`src/rtl/mc_control_if.sv`:
```
// Control-unit bundle: IR fields, ALU zero flag and memory ready in; datapath strobes out.
// master = control unit, slave = datapath side.
interface mc_control_if;
    logic [5:0] i_opcode;
    logic [5:0] i_funct;
    logic       i_zf;
    logic       i_mem_ready;
    logic       o_pc_write;
    logic       o_iord;
    logic       o_mem_write;
    logic       o_ir_write;
    logic       o_reg_dst;
    logic       o_mem_to_reg;
    logic       o_reg_write;
    logic       o_alu_src_a;
    logic [1:0] o_alu_src_b;
    logic       o_zero_ext;
    logic       o_shift_sel;
    logic [1:0] o_pc_src;
    logic [3:0] o_alu_control;
    logic       o_illegal;

    modport master (
        input  i_opcode, i_funct, i_zf, i_mem_ready,
        output o_pc_write, o_iord, o_mem_write, o_ir_write, o_reg_dst, o_mem_to_reg,
               o_reg_write, o_alu_src_a, o_alu_src_b, o_zero_ext, o_shift_sel, o_pc_src,
               o_alu_control, o_illegal
    );

    modport slave (
        output i_opcode, i_funct, i_zf, i_mem_ready,
        input  o_pc_write, o_iord, o_mem_write, o_ir_write, o_reg_dst, o_mem_to_reg,
               o_reg_write, o_alu_src_a, o_alu_src_b, o_zero_ext, o_shift_sel, o_pc_src,
               o_alu_control, o_illegal
    );
endinterface

```
`src/rtl/mc_control.sv`:
```
// Multi-cycle MIPS control unit (Moore FSM). Define MC_CONTROL_BNE_EN to add bne (opcode 0x05);
// otherwise 0x05 decodes as illegal and BRANCH is beq only.
module mc_control (
    input  logic         i_clk,
    input  logic         i_rst,
    mc_control_if.master bus
);
    typedef enum logic [3:0] {
        StFetch, StDecode, StMemAdr, StMemRd, StMemWb, StMemWr,
        StExec, StAluWb, StBranch, StIExec, StIWb, StJump
    } state_e;

    localparam logic [3:0] AluAdd  = 4'd0;
    localparam logic [3:0] AluSub  = 4'd1;
    localparam logic [3:0] AluAnd  = 4'd2;
    localparam logic [3:0] AluOr   = 4'd3;
    localparam logic [3:0] AluNor  = 4'd4;
    localparam logic [3:0] AluXor  = 4'd5;
    localparam logic [3:0] AluSll  = 4'd6;
    localparam logic [3:0] AluSrl  = 4'd7;
    localparam logic [3:0] AluSltu = 4'd8;

    state_e     state_q, state_d, dispatch;
    logic       r_ok, r_shift, imm_zext;
    logic [3:0] r_alu, imm_alu;

    always_ff @(posedge i_clk or posedge i_rst) begin
        if (i_rst) state_q <= StFetch;
        else       state_q <= state_d;
    end

    // Instruction decode from the IR fields; only consumed in DECODE/EXEC/IEXEC.
    always_comb begin
        r_ok    = 1'b1;
        r_alu   = AluAdd;
        r_shift = 1'b0;
        case (bus.i_funct)
            6'h20, 6'h21: r_alu = AluAdd;
            6'h22, 6'h23: r_alu = AluSub;
            6'h24:        r_alu = AluAnd;
            6'h25:        r_alu = AluOr;
            6'h26:        r_alu = AluXor;
            6'h27:        r_alu = AluNor;
            6'h2B:        r_alu = AluSltu;
            6'h00: begin r_alu = AluSll; r_shift = 1'b1; end
            6'h02: begin r_alu = AluSrl; r_shift = 1'b1; end
            default:      r_ok = 1'b0;
        endcase

        imm_alu  = AluAdd;
        imm_zext = 1'b0;
        case (bus.i_opcode)
            6'h0B: imm_alu = AluSltu;
            6'h0C: begin imm_alu = AluAnd; imm_zext = 1'b1; end
            6'h0D: begin imm_alu = AluOr;  imm_zext = 1'b1; end
            6'h0E: begin imm_alu = AluXor; imm_zext = 1'b1; end
            default: ;
        endcase

        dispatch = StFetch;
        case (bus.i_opcode)
            6'h23, 6'h2B: dispatch = StMemAdr;
            6'h00:        dispatch = r_ok ? StExec : StFetch;
            6'h04:        dispatch = StBranch;
`ifdef MC_CONTROL_BNE_EN
            6'h05:        dispatch = StBranch;
`endif
            6'h08, 6'h09, 6'h0B, 6'h0C, 6'h0D, 6'h0E: dispatch = StIExec;
            6'h02:        dispatch = StJump;
            default: ;
        endcase
    end

    always_comb begin
        state_d = state_q;
        case (state_q)
            StFetch:  if (bus.i_mem_ready) state_d = StDecode;
            StDecode: state_d = dispatch;
            StMemAdr: state_d = (bus.i_opcode == 6'h2B) ? StMemWr : StMemRd;
            StMemRd:  if (bus.i_mem_ready) state_d = StMemWb;
            StMemWr:  if (bus.i_mem_ready) state_d = StFetch;
            StExec:   state_d = StAluWb;
            StIExec:  state_d = StIWb;
            default:  state_d = StFetch;
        endcase
    end

    always_comb begin
        bus.o_pc_write    = 1'b0;
        bus.o_iord        = 1'b0;
        bus.o_mem_write   = 1'b0;
        bus.o_ir_write    = 1'b0;
        bus.o_reg_dst     = 1'b0;
        bus.o_mem_to_reg  = 1'b0;
        bus.o_reg_write   = 1'b0;
        bus.o_alu_src_a   = 1'b0;
        bus.o_alu_src_b   = 2'b00;
        bus.o_zero_ext    = 1'b0;
        bus.o_shift_sel   = 1'b0;
        bus.o_pc_src      = 2'b00;
        bus.o_alu_control = AluAdd;
        bus.o_illegal     = 1'b0;
        case (state_q)
            StFetch: begin
                bus.o_alu_src_b = 2'b01;
                bus.o_ir_write  = bus.i_mem_ready;
                bus.o_pc_write  = bus.i_mem_ready;
            end
            StDecode: begin
                bus.o_alu_src_b = 2'b11;
                bus.o_illegal   = (dispatch == StFetch);
            end
            StMemAdr: begin
                bus.o_alu_src_a = 1'b1;
                bus.o_alu_src_b = 2'b10;
            end
            StMemRd: bus.o_iord = 1'b1;
            StMemWb: begin
                bus.o_mem_to_reg = 1'b1;
                bus.o_reg_write  = 1'b1;
            end
            StMemWr: begin
                bus.o_iord      = 1'b1;
                bus.o_mem_write = 1'b1;
            end
            StExec: begin
                bus.o_alu_src_a   = 1'b1;
                bus.o_alu_control = r_alu;
                bus.o_shift_sel   = r_shift;
            end
            StAluWb: begin
                bus.o_reg_dst   = 1'b1;
                bus.o_reg_write = 1'b1;
            end
            StBranch: begin
                bus.o_alu_src_a   = 1'b1;
                bus.o_alu_control = AluSub;
                bus.o_pc_src      = 2'b01;
`ifdef MC_CONTROL_BNE_EN
                bus.o_pc_write    = (bus.i_opcode == 6'h05) ? !bus.i_zf : bus.i_zf;
`else
                bus.o_pc_write    = bus.i_zf;
`endif
            end
            StIExec: begin
                bus.o_alu_src_a   = 1'b1;
                bus.o_alu_src_b   = 2'b10;
                bus.o_alu_control = imm_alu;
                bus.o_zero_ext    = imm_zext;
            end
            StIWb: bus.o_reg_write = 1'b1;
            StJump: begin
                bus.o_pc_src   = 2'b10;
                bus.o_pc_write = 1'b1;
            end
            default: ;
        endcase
        // Reset is asynchronous, so the strobes must be gated combinationally too.
        if (i_rst) begin
            bus.o_pc_write  = 1'b0;
            bus.o_ir_write  = 1'b0;
            bus.o_mem_write = 1'b0;
            bus.o_reg_write = 1'b0;
        end
    end
endmodule

```
`src/flat_wrapper.sv`:
```
// flat-port wrapper written by rule: the top's interface ports become plain ports
module mc_control_flat 
  (i_clk, i_rst, bus_i_opcode, bus_i_funct, bus_i_zf, bus_i_mem_ready, bus_o_pc_write, bus_o_iord, bus_o_mem_write, bus_o_ir_write, bus_o_reg_dst, bus_o_mem_to_reg, bus_o_reg_write, bus_o_alu_src_a, bus_o_alu_src_b, bus_o_zero_ext, bus_o_shift_sel, bus_o_pc_src, bus_o_alu_control, bus_o_illegal);
  mc_control_if bus_i ();
  input  logic i_clk;
  input  logic i_rst;
  input wire logic [$bits(bus_i.i_opcode)-1:0] bus_i_opcode;
  input wire logic [$bits(bus_i.i_funct)-1:0] bus_i_funct;
  input wire logic [$bits(bus_i.i_zf)-1:0] bus_i_zf;
  input wire logic [$bits(bus_i.i_mem_ready)-1:0] bus_i_mem_ready;
  output wire logic [$bits(bus_i.o_pc_write)-1:0] bus_o_pc_write;
  output wire logic [$bits(bus_i.o_iord)-1:0] bus_o_iord;
  output wire logic [$bits(bus_i.o_mem_write)-1:0] bus_o_mem_write;
  output wire logic [$bits(bus_i.o_ir_write)-1:0] bus_o_ir_write;
  output wire logic [$bits(bus_i.o_reg_dst)-1:0] bus_o_reg_dst;
  output wire logic [$bits(bus_i.o_mem_to_reg)-1:0] bus_o_mem_to_reg;
  output wire logic [$bits(bus_i.o_reg_write)-1:0] bus_o_reg_write;
  output wire logic [$bits(bus_i.o_alu_src_a)-1:0] bus_o_alu_src_a;
  output wire logic [$bits(bus_i.o_alu_src_b)-1:0] bus_o_alu_src_b;
  output wire logic [$bits(bus_i.o_zero_ext)-1:0] bus_o_zero_ext;
  output wire logic [$bits(bus_i.o_shift_sel)-1:0] bus_o_shift_sel;
  output wire logic [$bits(bus_i.o_pc_src)-1:0] bus_o_pc_src;
  output wire logic [$bits(bus_i.o_alu_control)-1:0] bus_o_alu_control;
  output wire logic [$bits(bus_i.o_illegal)-1:0] bus_o_illegal;
  assign bus_i.i_opcode = bus_i_opcode;
  assign bus_i.i_funct = bus_i_funct;
  assign bus_i.i_zf = bus_i_zf;
  assign bus_i.i_mem_ready = bus_i_mem_ready;
  assign bus_o_pc_write = bus_i.o_pc_write;
  assign bus_o_iord = bus_i.o_iord;
  assign bus_o_mem_write = bus_i.o_mem_write;
  assign bus_o_ir_write = bus_i.o_ir_write;
  assign bus_o_reg_dst = bus_i.o_reg_dst;
  assign bus_o_mem_to_reg = bus_i.o_mem_to_reg;
  assign bus_o_reg_write = bus_i.o_reg_write;
  assign bus_o_alu_src_a = bus_i.o_alu_src_a;
  assign bus_o_alu_src_b = bus_i.o_alu_src_b;
  assign bus_o_zero_ext = bus_i.o_zero_ext;
  assign bus_o_shift_sel = bus_i.o_shift_sel;
  assign bus_o_pc_src = bus_i.o_pc_src;
  assign bus_o_alu_control = bus_i.o_alu_control;
  assign bus_o_illegal = bus_i.o_illegal;
  mc_control u_core (.i_clk(i_clk), .i_rst(i_rst), .bus(bus_i));
endmodule
```
`config.mk`:
```
export PLATFORM = asap7
export DESIGN_NAME = mc_control_flat
export DESIGN_NICKNAME = d
export VERILOG_FILES = /design/src/rtl/mc_control_if.sv /design/src/rtl/mc_control.sv /design/src/flat_wrapper.sv
export SDC_FILE = /design/constraint.sdc
export NUM_CORES = 1
export LEC_CHECK = 0
export BUFFER_PORTS_ARGS = -buffer_cell BUFx2_ASAP7_75t_R
export CORE_MARGIN = 1.5
export CORE_UTILIZATION = 50
export CORNER = WC
export CTS_CLUSTER_DIAMETER = 15
export DETAILED_ROUTE_END_ITERATION = 8
export GPL_TIMING_DRIVEN = 0
export PLACE_DENSITY = 0.81
export SYNTH_ARGS = -nofsm -noshare
export SYNTH_HDL_FRONTEND = slang
export SYNTH_SLANG_ARGS = --single-unit
export TNS_END_PERCENT = 30
```
`constraint.sdc`:
```
# times in ps, capacitances in fF
create_clock -name i_clk -period 370 [get_ports i_clk]
set_input_delay 0 -clock i_clk [delete_from_list [all_inputs] [get_ports i_clk]]
set_output_delay 0 -clock i_clk [all_outputs]
set_load 2 [all_outputs]
```
# Word level (Yosys, flattened, before mapping)
# Cells that the tools add are included.
# op_classes
add_sub_neg	0
multipliers	0
div	0
magnitude_cmp	0
eq_ne	34
n_shift	0
muxes	30
n_bitwise	0
reduce_logical	15
# op_table
cell	n
== test 6 bit (second input constant)	11
== test 6 x 4 -> 1 bit (second input constant)	6
one-hot mux 4 bit (8 select lines)	1
one-hot mux 4 bit (7 select lines)	1
one-hot mux 4 bit (5 select lines)	1
two-way mux 1 bit	17
== test 4 x 3 -> 1 bit (second input constant)	4
== test 4 bit (second input constant)	4
one-hot mux 4 bit (4 select lines)	1
== test 6 x 2 -> 1 bit (second input constant)	2
zero test 6 bit	2
two-way mux 4 bit	3
one-hot mux 4 bit (3 select lines)	1
OR reduction 11 bit	1
OR reduction 2 bit	5
== test 4 x 2 -> 1 bit (second input constant)	2
zero test 4 bit	2
== test 6 x 3 -> 1 bit (second input constant)	1
two-way mux 3 bit	2
inequality test 2 bit (second input constant)	3
one-hot mux 2 bit (3 select lines)	1
OR reduction 3 bit	2
OR reduction 6 bit	1
== test 4 x 1 -> 1 bit (second input constant)	1
4 further kinds	4
# totals
regBits	4
latchBits	0
mem_bits_rw	0
rom_bits	0
out_inout_bits	19
elab_cells	80
n_memories	0

# Logic depth before layout (Yosys ltp)
# Gate-level depths: netlist of the first run.
# logic_depth
ltp_word	7
depth_mapped	7
mapped_depth_nobuf	5

# Worst setup path after synthesis of the first run
# OpenSTA, ideal clock, no wires.
# synth_path
path_kind	register to register
start	register u_core.state_q[1]
end	register u_core.state_q[1]
setup_ps	34.6
arrival_ps	317.4
required_time_ps	335.4
setup_slack_ps	18.0
path_stages_with_launch	6
n_path_buf	1
cell_sequence	DFFASRHQNx1 > BUFx6f > AND4x2 > OA21x2 > OA21x2 > OA31x2
# synth_between
elab_chain_len	3
elab_cells_between_ends	12
classes_between	eq/ne: 9; mux: 1; reduce/logical: 2
# synth_rtl
item	line_no	text
from (decl)	mc_control.sv:23	state_e state_q, state_d, dispatch;
from (signal assigned)	mc_control.sv:28	if (i_rst) state_q <= StFetch;
from (signal assigned)	mc_control.sv:29	else state_q <= state_d;
== test 4 x 3 -> 1 bit (tied with other cells)	mc_control.sv:76	case (state_q)
inequality test 2 bit (no source line)	n/a	
AND reduction 3 bit (no source line)	n/a	
# Several ways; a longest one is shown, not always the timed one.
# A chain may end at the register's enable or synchronous reset.

# Worst setup path in the final report of the first run
# layout_path
start	register u_core.state_q[3]
end	output bus_o_zero_ext
# layout_between
elab_chain_len	2
# layout_rtl
item	line_no	text
== test 4 bit	mc_control.sv:103	case (state_q)
two-way mux 1 bit	mc_control.sv:103	
to (decl)	flat_wrapper.sv:20	output wire logic [$bits(bus_i.o_zero_ext)-1:0] bus_o_zero_ext;
# No other way between the ends.

==> results of run 1 <==
[layout make-up]
type                            instances  area (um2)  share of cell area, %
Inverter                               18       0.831                   4.75
Buffer                                  8       0.919                   5.25
Sequential cell                         4        1.52                   8.67
Tap cell                               34       0.991                   5.67
Tie cell                                4       0.175                   1.00
Clock buffer                            3       0.219                   1.25
Timing Repair Buffer                   46        3.79                   21.7
Multi-Input combinational cell         90        9.05                   51.8
[power groups by stage]
stage	clock, mW	combinational [mW]	sequential (mW)
5_1_grt	0.0108	0.131	0.0162
6_report	0.0102	0.126	0.0161
3_5_place_dp	0	0.106	0.0185
2_1_floorplan	0	0.0834	0.0179
4_1_cts	0.0103	0.120	0.0159
3_3_place_gp	0	0.105	0.0185
[cell families (layout without fill, tap and decap cells)]
kind of cell	Yosys count	after routing	synth area share, %
and+or+nand+nor	51	51	39.0
AOI/OAI and AO/OA	37	37	32.5
other	1	4	0.360
DFF	4	4	12.5
adders and majority gates	1	1	1.08
buffers and inverters	26	75	13.2
xor gates and xnor gates	1	1	1.44
[worst min path at each step]
stage | from | end | cells after the start
after floorplan | i_rst | u_core.state_q[0] | 1
after global placement | i_rst | u_core.state_q[1] | 2
after detailed placement | i_rst | u_core.state_q[1] | 2
after CTS | bus_i_funct[4] | u_core.state_q[2] | 4
after global routing | bus_i_funct[4] | u_core.state_q[2] | 4
final | bus_i_funct[4] | u_core.state_q[2] | 4
[cells in the mapped netlist, types with 2 or more instances]
library cell  instances
OAI21x1               2
AND3x1               15
OR2x2                 3
AND5x1                3
AND2x2               10
NAND2x1               3
BUFx3                 3
AO32x1                2
BUFx6f                2
BUFx2                 3
OR3x1                 2
OA211x2               3
AO21x1               13
AOI21x1               3
NOR2x1                5
OA21x2               10
INVx1                16
DFFASRHQNx1           4
AND4x1                6
[tightest hold or removal path: stages]
cell      delay (ps)
BUFx2             22
AOI21x1           18
AOI211x1          24
AOI21x1           14
[layer usage]
layer	vias to the layer above	part of all wire, %
M1	529	-
M5	0	4.0
M7	-	0
M2	683	37
M4	16	9.0
M6	0	0
M3	66	50
[repair_timing]
item	CTS	global route
endpoints found under the setup margin	8	10
setup buffers	9	2
hold buffers	2	0
hold endpoints to repair	4	0
gates resized for setup	5	15
pin swaps	3	3
[stage by stage]
stage | hold WS [ps] | cell area [um2]
after floorplan | -7.03 | 12.3
after global placement | 25.3 | 15.7
after detailed placement | 26.9 | 15.7
after CTS | 8.59 | 16.9
after global routing | 13.9 | 17.5
final | 9.42 | 17.5
==> out/results.tsv, run 1 <==
metric	value	unit
status	finished with violations	
violations	setup timing	
port_buffers	33	
core-area	22.6	um2
num_antenna_cells	0	
dr.pass1.iters	5	
die_y	7.93	um
worstSetupStartpoint	u_core.state_q[3]	
seqPwrFrac	10.5	%
setup_viol	8	
timing.slew.headroom	71.1	%
drive_above_1_share	52.0	%
ant_nets	0	
clk_path_buf_depth	2	
vias	1294	
skew	2.05	ps
worst_slew_pin_slew	92.5	ps
grt_max_degree	11	
report.final.slew_viol_count	0	
fp.dieW	7.93	um
syn_area	12.2	um2
cp-endpoint	bus_o_zero_ext	
crit_type	register to primary output	
cpMaxStageDelayCell	DFFASRHQNx1	
clkLatencyLatePin	49	ps
avgSynthCellArea	0.100	um2
crit_path_max_incr_delay	103	ps
p_sw_share	43.6	%
p_leak	264	nW
ios	35	
vias_per_cell	6.25	
hold_viol_final	0	
wl	324	um
fin_cells	207	
postLayoutCoreUtil	77.6	%
rsz0062_at_grt	yes	
peakVddDrop	6.69	mV
top_register	u_core.state_q	
dr_wl_m3	162	um
period_needed	401	ps
initial_utilization	53.9	%
largest_register_ffs	4	
worstHoldPathType	input pin to register	
r2r-end	u_core.state_q[2]	
htreeDepth	1	
synth_ff_type	DFFASRHQNx1	
crit_chain	INVx2 > AND4x1 > AND3x1 > AND4x1 > OR2x2 > BUFx6f	
grt_usage	6.19	%
regToRegSetupSlack	-6	ps
die-area	62.9	um2
synthCells	121	
arrival	401	ps
dp_slack	-9.32	ps
clk_root_buffer_cell	BUFx2	
yosysTopAreaCellShare	12.5	%
start_kind	register	
gp_congestion	0.489	
seq_area_frac_synth	12.5	%
drt-m2-wl	119	um
rows	17	
clock-sinks	4	
path_delay_family	simple AND/OR/NAND/NOR gates	
p_switching	66.5	uW
p_comb_share	82.7	%
drc	0	
power_density	8710	nW/um2
grt_pass1_vias	1216	
reg2regPathDepth	7	
area_delta_synth_final	43.9	%
final_common_cell	BUFx2	
synth_top_cell_by_area	DFFASRHQNx1	
max_freq	2490	MHz
grt.m2_usage	12.1	%
final_cell_mix	BUFx2 (40), INVx1 (16), AND3x1 (15), AO21x1 (13), OA21x2 (10)	
dr_wl_m4	29	um
fillers	132	
async_reset_ff_share	100	%
period_share	108	%
fin_total_pwr	152	uW
nets	191	
wl_per_cell	1.57	um
clkTransAtPathRegs	15	ps
numCtsBuffers	3	
cp.depth	6	
dp_cells	191	
grt_pass1_wl	517	um
end_kind	primary output	
grt-ovfl-total	0	
cpMostUsedCell	AND4x1	
use_m3	13.2	%
synth.distinct_cells	32	
synth_warnings	1	
busiest_layer	M3	
crit_required	370	ps
setup_ws	-30.9	ps
yosys-top-cells-area	DFFASRHQNx1 (12%), AND3x1 (11%), AO21x1 (9.4%)	
p_int	85.6	uW
drt_iter0_drc	5	
grt_use_m4	2.46	%
place_hpwl	250	um
finalSetupTns	-112	ps
largest_registers	u_core.state_q (4)	
crit_fanout	3	
clkPwrFrac	6.7	%
drv_cap	0	
cts_tree	built	
ys_seq_elements	4	
path_buf_inv	2	
reg2reg_from	u_core.state_q[2]	
Note: power is estimated with default switching activity, not from simulation.
==> inputs of run 2 (changes only) <==
SKIP_CTS_REPAIR_TIMING = 1   (was unset)
==> run 2 against run 1 <==
Effect of this change: the run still ends with setup timing unresolved; critical path depth unchanged; clock skew increased by 0.54 ps; die area unchanged; global-route usage decreased by 0.35 points; sequential cell count unchanged; critical path type unchanged; largest cell class unchanged; largest power group unchanged.
==> out/results.tsv, run 2 (synthesis results as in run 1) <==
metric	value	unit
p_switching	63.2	uW
final_cell_mix	BUFx2 (38), INVx1 (16), AND3x1 (15), AO21x1 (13)	
start_kind	register	
drc	0	
rows	17	
crit_fanout	5	
p_sw_share	45.0	%
period_needed	413	ps
place_area	15.7	um2
drive_above_1_share	50.0	%
peakVddDrop	5.09	mV
dp_cells	191	
timing.slew.headroom	68.8	%
dp_slack	-9.32	ps
port_buffers	33	
report.final.slew_viol_count	0	
arrival	413	ps
gp_congestion	0.489	
largest_registers	u_core.state_q (4)	
grt_pass1_wl	490	um
wl_per_cell	1.55	um
nets	184	
vias	1287	
die-area	62.9	um2
htreeDepth	1	
core-area	22.6	um2
ios	35	
fin_total_pwr	141	uW
worstHoldPathType	input pin to register	
top_register	u_core.state_q	
crit_required	370	ps
postLayoutCoreUtil	74.2	%
crit_type	register to primary output	
clkLatencyLatePin	50	ps
grt_pass1_vias	1150	
area_delta_synth_final	37.6	%
clk_root_buffer_cell	BUFx2	
wl	309	um
p_int	77.0	uW
finalHoldWorstSlack	8.89	ps
cts_tree	built	
dr_wl_m3	158	um
initial_utilization	53.9	%
place_hpwl	250	um
dr_wl_m4	36	um
drt-m2-wl	104	um
num_antenna_cells	0	
drt_iter0_drc	24	
finalSetupTns	-168	ps
grt_usage	5.84	%
fp.dieW	7.93	um
power_density	8390	nW/um2
max_freq	2420	MHz
clk_path_buf_depth	2	
die_y	7.93	um
hold_viol_final	0	
grt_max_degree	11	
p_leak	245	nW
clock-sinks	4	
ant_nets	0	
stdcell_area	16.7	um2
dr.pass1.iters	6	
seqPwrFrac	12.8	%
regToRegSetupSlack	0.9	ps
setup_viol	6	
largest_register_ffs	4	
grt-ovfl-total	0	
fin_cells	200	
p_comb_share	79.9	%
numCtsBuffers	3	
rsz0062_at_grt	yes	
clkPwrFrac	7.2	%
vias_per_cell	6.44	
violations	setup timing	
worst_slew_pin_slew	99.8	ps
setup_ws	-42.8	ps
end_kind	primary output	
drv_cap	0	
status	finished with violations	
skew	2.59	ps
final_common_cell	BUFx2	
clkTransAtPathRegs	15	ps
period_share	112	%
-- run 2: worst paths after layout --
kind	start	end	depth (start not counted)
worst max-delay path	u_core.state_q[0]	bus_o_zero_ext	6
worst min register to register	u_core.state_q[2]	u_core.state_q[2]	3
worst min-delay path	bus_i_funct[4]	u_core.state_q[2]	4
min in group asynchronous	i_rst	u_core.state_q[1]	4
worst max register to register	u_core.state_q[3]	u_core.state_q[1]	6
max in group asynchronous	i_rst	u_core.state_q[3]	4
-- run 2: cell type report --
cell class	count	area (um2)
multi-input combinational	90	9.00
fill	140	5.82
timing repair buffer	39	3.16
sequential	4	1.52
tap	34	0.991
buffer	8	0.846
inverter	18	0.831
clock buffer	3	0.219
tie	4	0.175
-- run 2: critical path: stages, from the launching register on --
cell and delay, ps:
DFFASRHQNx1 114, INVx3 27, AND4x1 56, AND3x1 45, AND4x1 59, OR2x2 38
BUFx6f 24
-- run 2: per-layer routing --
layer  part of all wire (%)  global-route usage (%)  vias to the layer above
M1                        -                       -                      515
M4                       12                    2.05                       18
M6                        0                       0                        0
M7                        0                       0                        -
M3                       51                    12.6                       90
M5                      3.2                    1.80                        0
M2                       34                    11.7                      664
-- run 2: power by group through the flow --
stage          logic, mW  clock network (mW)  registers (mW)
2_1_floorplan     0.0834                   0          0.0179
3_3_place_gp       0.105                   0          0.0185
3_5_place_dp       0.106                   0          0.0185
4_1_cts            0.106              0.0103          0.0183
5_1_grt            0.117              0.0107          0.0183
6_report           0.112              0.0102          0.0180
==> inputs of run 3 (changes only) <==
MAX_ROUTING_LAYER = M5   (was unset)
SKIP_CTS_REPAIR_TIMING = unset   (was 1)
==> run 3 against run 2 <==
Effect of this change: the run still ends with setup timing unresolved; fmax increased by 3.0%; clock power about the same; final area grew 4.5%; critical endpoint unchanged; largest cell class unchanged; largest power group unchanged.
==> out/results.tsv, run 3 (synthesis results as in run 1) <==
metric	value	unit
largest_register_ffs	4	
grt_pass1_vias	1217	
peakVddDrop	6.66	mV
wl_per_cell	1.57	um
grt_max_degree	11	
fp.dieW	7.93	um
final_common_cell	BUFx2	
report.final.slew_viol_count	0	
die-area	62.9	um2
power_density	8680	nW/um2
crit_required	370	ps
cpMaxStageDelayCell	DFFASRHQNx1	
crit_fanout	3	
clock-sinks	4	
multiInputGateArea	9.05	um2
timing.slew.headroom	71.1	%
final_cell_mix	BUFx2 (40), INVx1 (16), AND3x1 (15), AO21x1 (13), OA21x2 (10)	
core-area	22.6	um2
rsz0062_at_grt	yes	
finalSetupTns	-109	ps
worst_slew_pin_slew	92.5	ps
clkTransAtPathRegs	15	ps
cpMostUsedCell	AND4x1	
port_buffers	33	
arrival	401	ps
vias_per_cell	6.25	
drt_iter0_drc	5	
initial_utilization	53.9	%
clkLatencyLatePin	50	ps
drc	0	
status	finished with violations	
period_share	108	%
fillers	132	
vias	1293	
area_delta_synth_final	43.9	%
clk_root_buffer_cell	BUFx2	
largest_registers	u_core.state_q (4)	
p_leak	264	nW
violations	setup timing	
fin_total_pwr	152	uW
crit_path_max_incr_delay	103	ps
wl	324	um
period_needed	401	ps
top_register	u_core.state_q	
postLayoutCoreUtil	77.6	%
grt_pass1_wl	517	um
num_antenna_cells	0	
max_freq	2490	MHz
htreeDepth	1	
setup_ws	-30.8	ps
start_kind	register	
crit_type	register to primary output	
worstHoldPathType	input pin to register	
ios	35	
nets	191	
end_kind	primary output	
die_y	7.93	um
ant_nets	0	
drive_above_1_share	52.0	%
finalHoldWorstSlack	9.58	ps
hold_viol_final	0	
drv_cap	0	
dr.pass1.iters	5	
skew	2.13	ps
grt-ovfl-total	0	
crit_chain	INVx2 > AND4x1 > AND3x1 > AND4x1 > OR2x2 > BUFx6f	
dp_slack	-9.36	ps
numCtsBuffers	3	
place_hpwl	250	um
gp_congestion	0.525	
cts_tree	built	
setup_viol	8	
rows	17	
ff_latch_area	1.52	um2
grt_usage	8.06	%
clk_path_buf_depth	2	
-- run 3: final timing paths --
path                                    from                end  slack, ps  cells after the start
setup reg to reg           u_core.state_q[2]  u_core.state_q[2]         -6                      7
setup / recovery           u_core.state_q[3]     bus_o_zero_ext        -31                      6
max in group asynchronous              i_rst  u_core.state_q[2]        320                      4
min in group asynchronous              i_rst  u_core.state_q[3]         25                      4
hold reg to reg            u_core.state_q[1]  u_core.state_q[1]        171                      4
hold / removal                bus_i_funct[4]  u_core.state_q[2]         10                      4
-- run 3: metrics by stage --
step | cells | area [um2]
after floorplan | 124 | 12.3
after global placement | 191 | 15.7
after detailed placement | 191 | 15.7
after CTS | 205 | 16.9
after global routing | 207 | 17.5
final | 207 | 17.5
-- run 3: cell type report --
class | count | share of cell area (%)
multi-input combinational | 90 | 51.8
timing repair buffer | 46 | 21.7
sequential | 4 | 8.67
tap | 34 | 5.67
buffer | 8 | 5.25
inverter | 18 | 4.75
clock buffer | 3 | 1.25
tie | 4 | 1.00
-- run 3: power by group --
group          switching [mW]  leakage (nW)  total (mW)  internal (mW)
sequential            0.00256          7.93      0.0160         0.0135
combinational          0.0596           253       0.126         0.0658
clock                 0.00386          2.83      0.0102        0.00634
-- run 3: critical path: cells and delay by family (launching register included) --
family / cells / cell delay, ps
buffers and inverters: 2 / 48
DFF: 1 / 103
and+or+nand+nor: 4 / 199
-- run 3: layer usage --
layer / global-route usage [%] / wire [um]
M7: - / 0
M6: - / 0
M5: 2.98 / 18
M4: 2.05 / 28
M3: 12.6 / 157
M2: 12.5 / 119
-- run 3: repair_timing --
action | in CTS | in global routing
setup buffers | 9 | 2
endpoints found under the hold margin | 4 | 0
pin swaps | 3 | 3
cloned | 0 | 0
endpoints found under the setup margin | 8 | 10
resized for setup | 5 | 15
hold buffers | 2 | 0
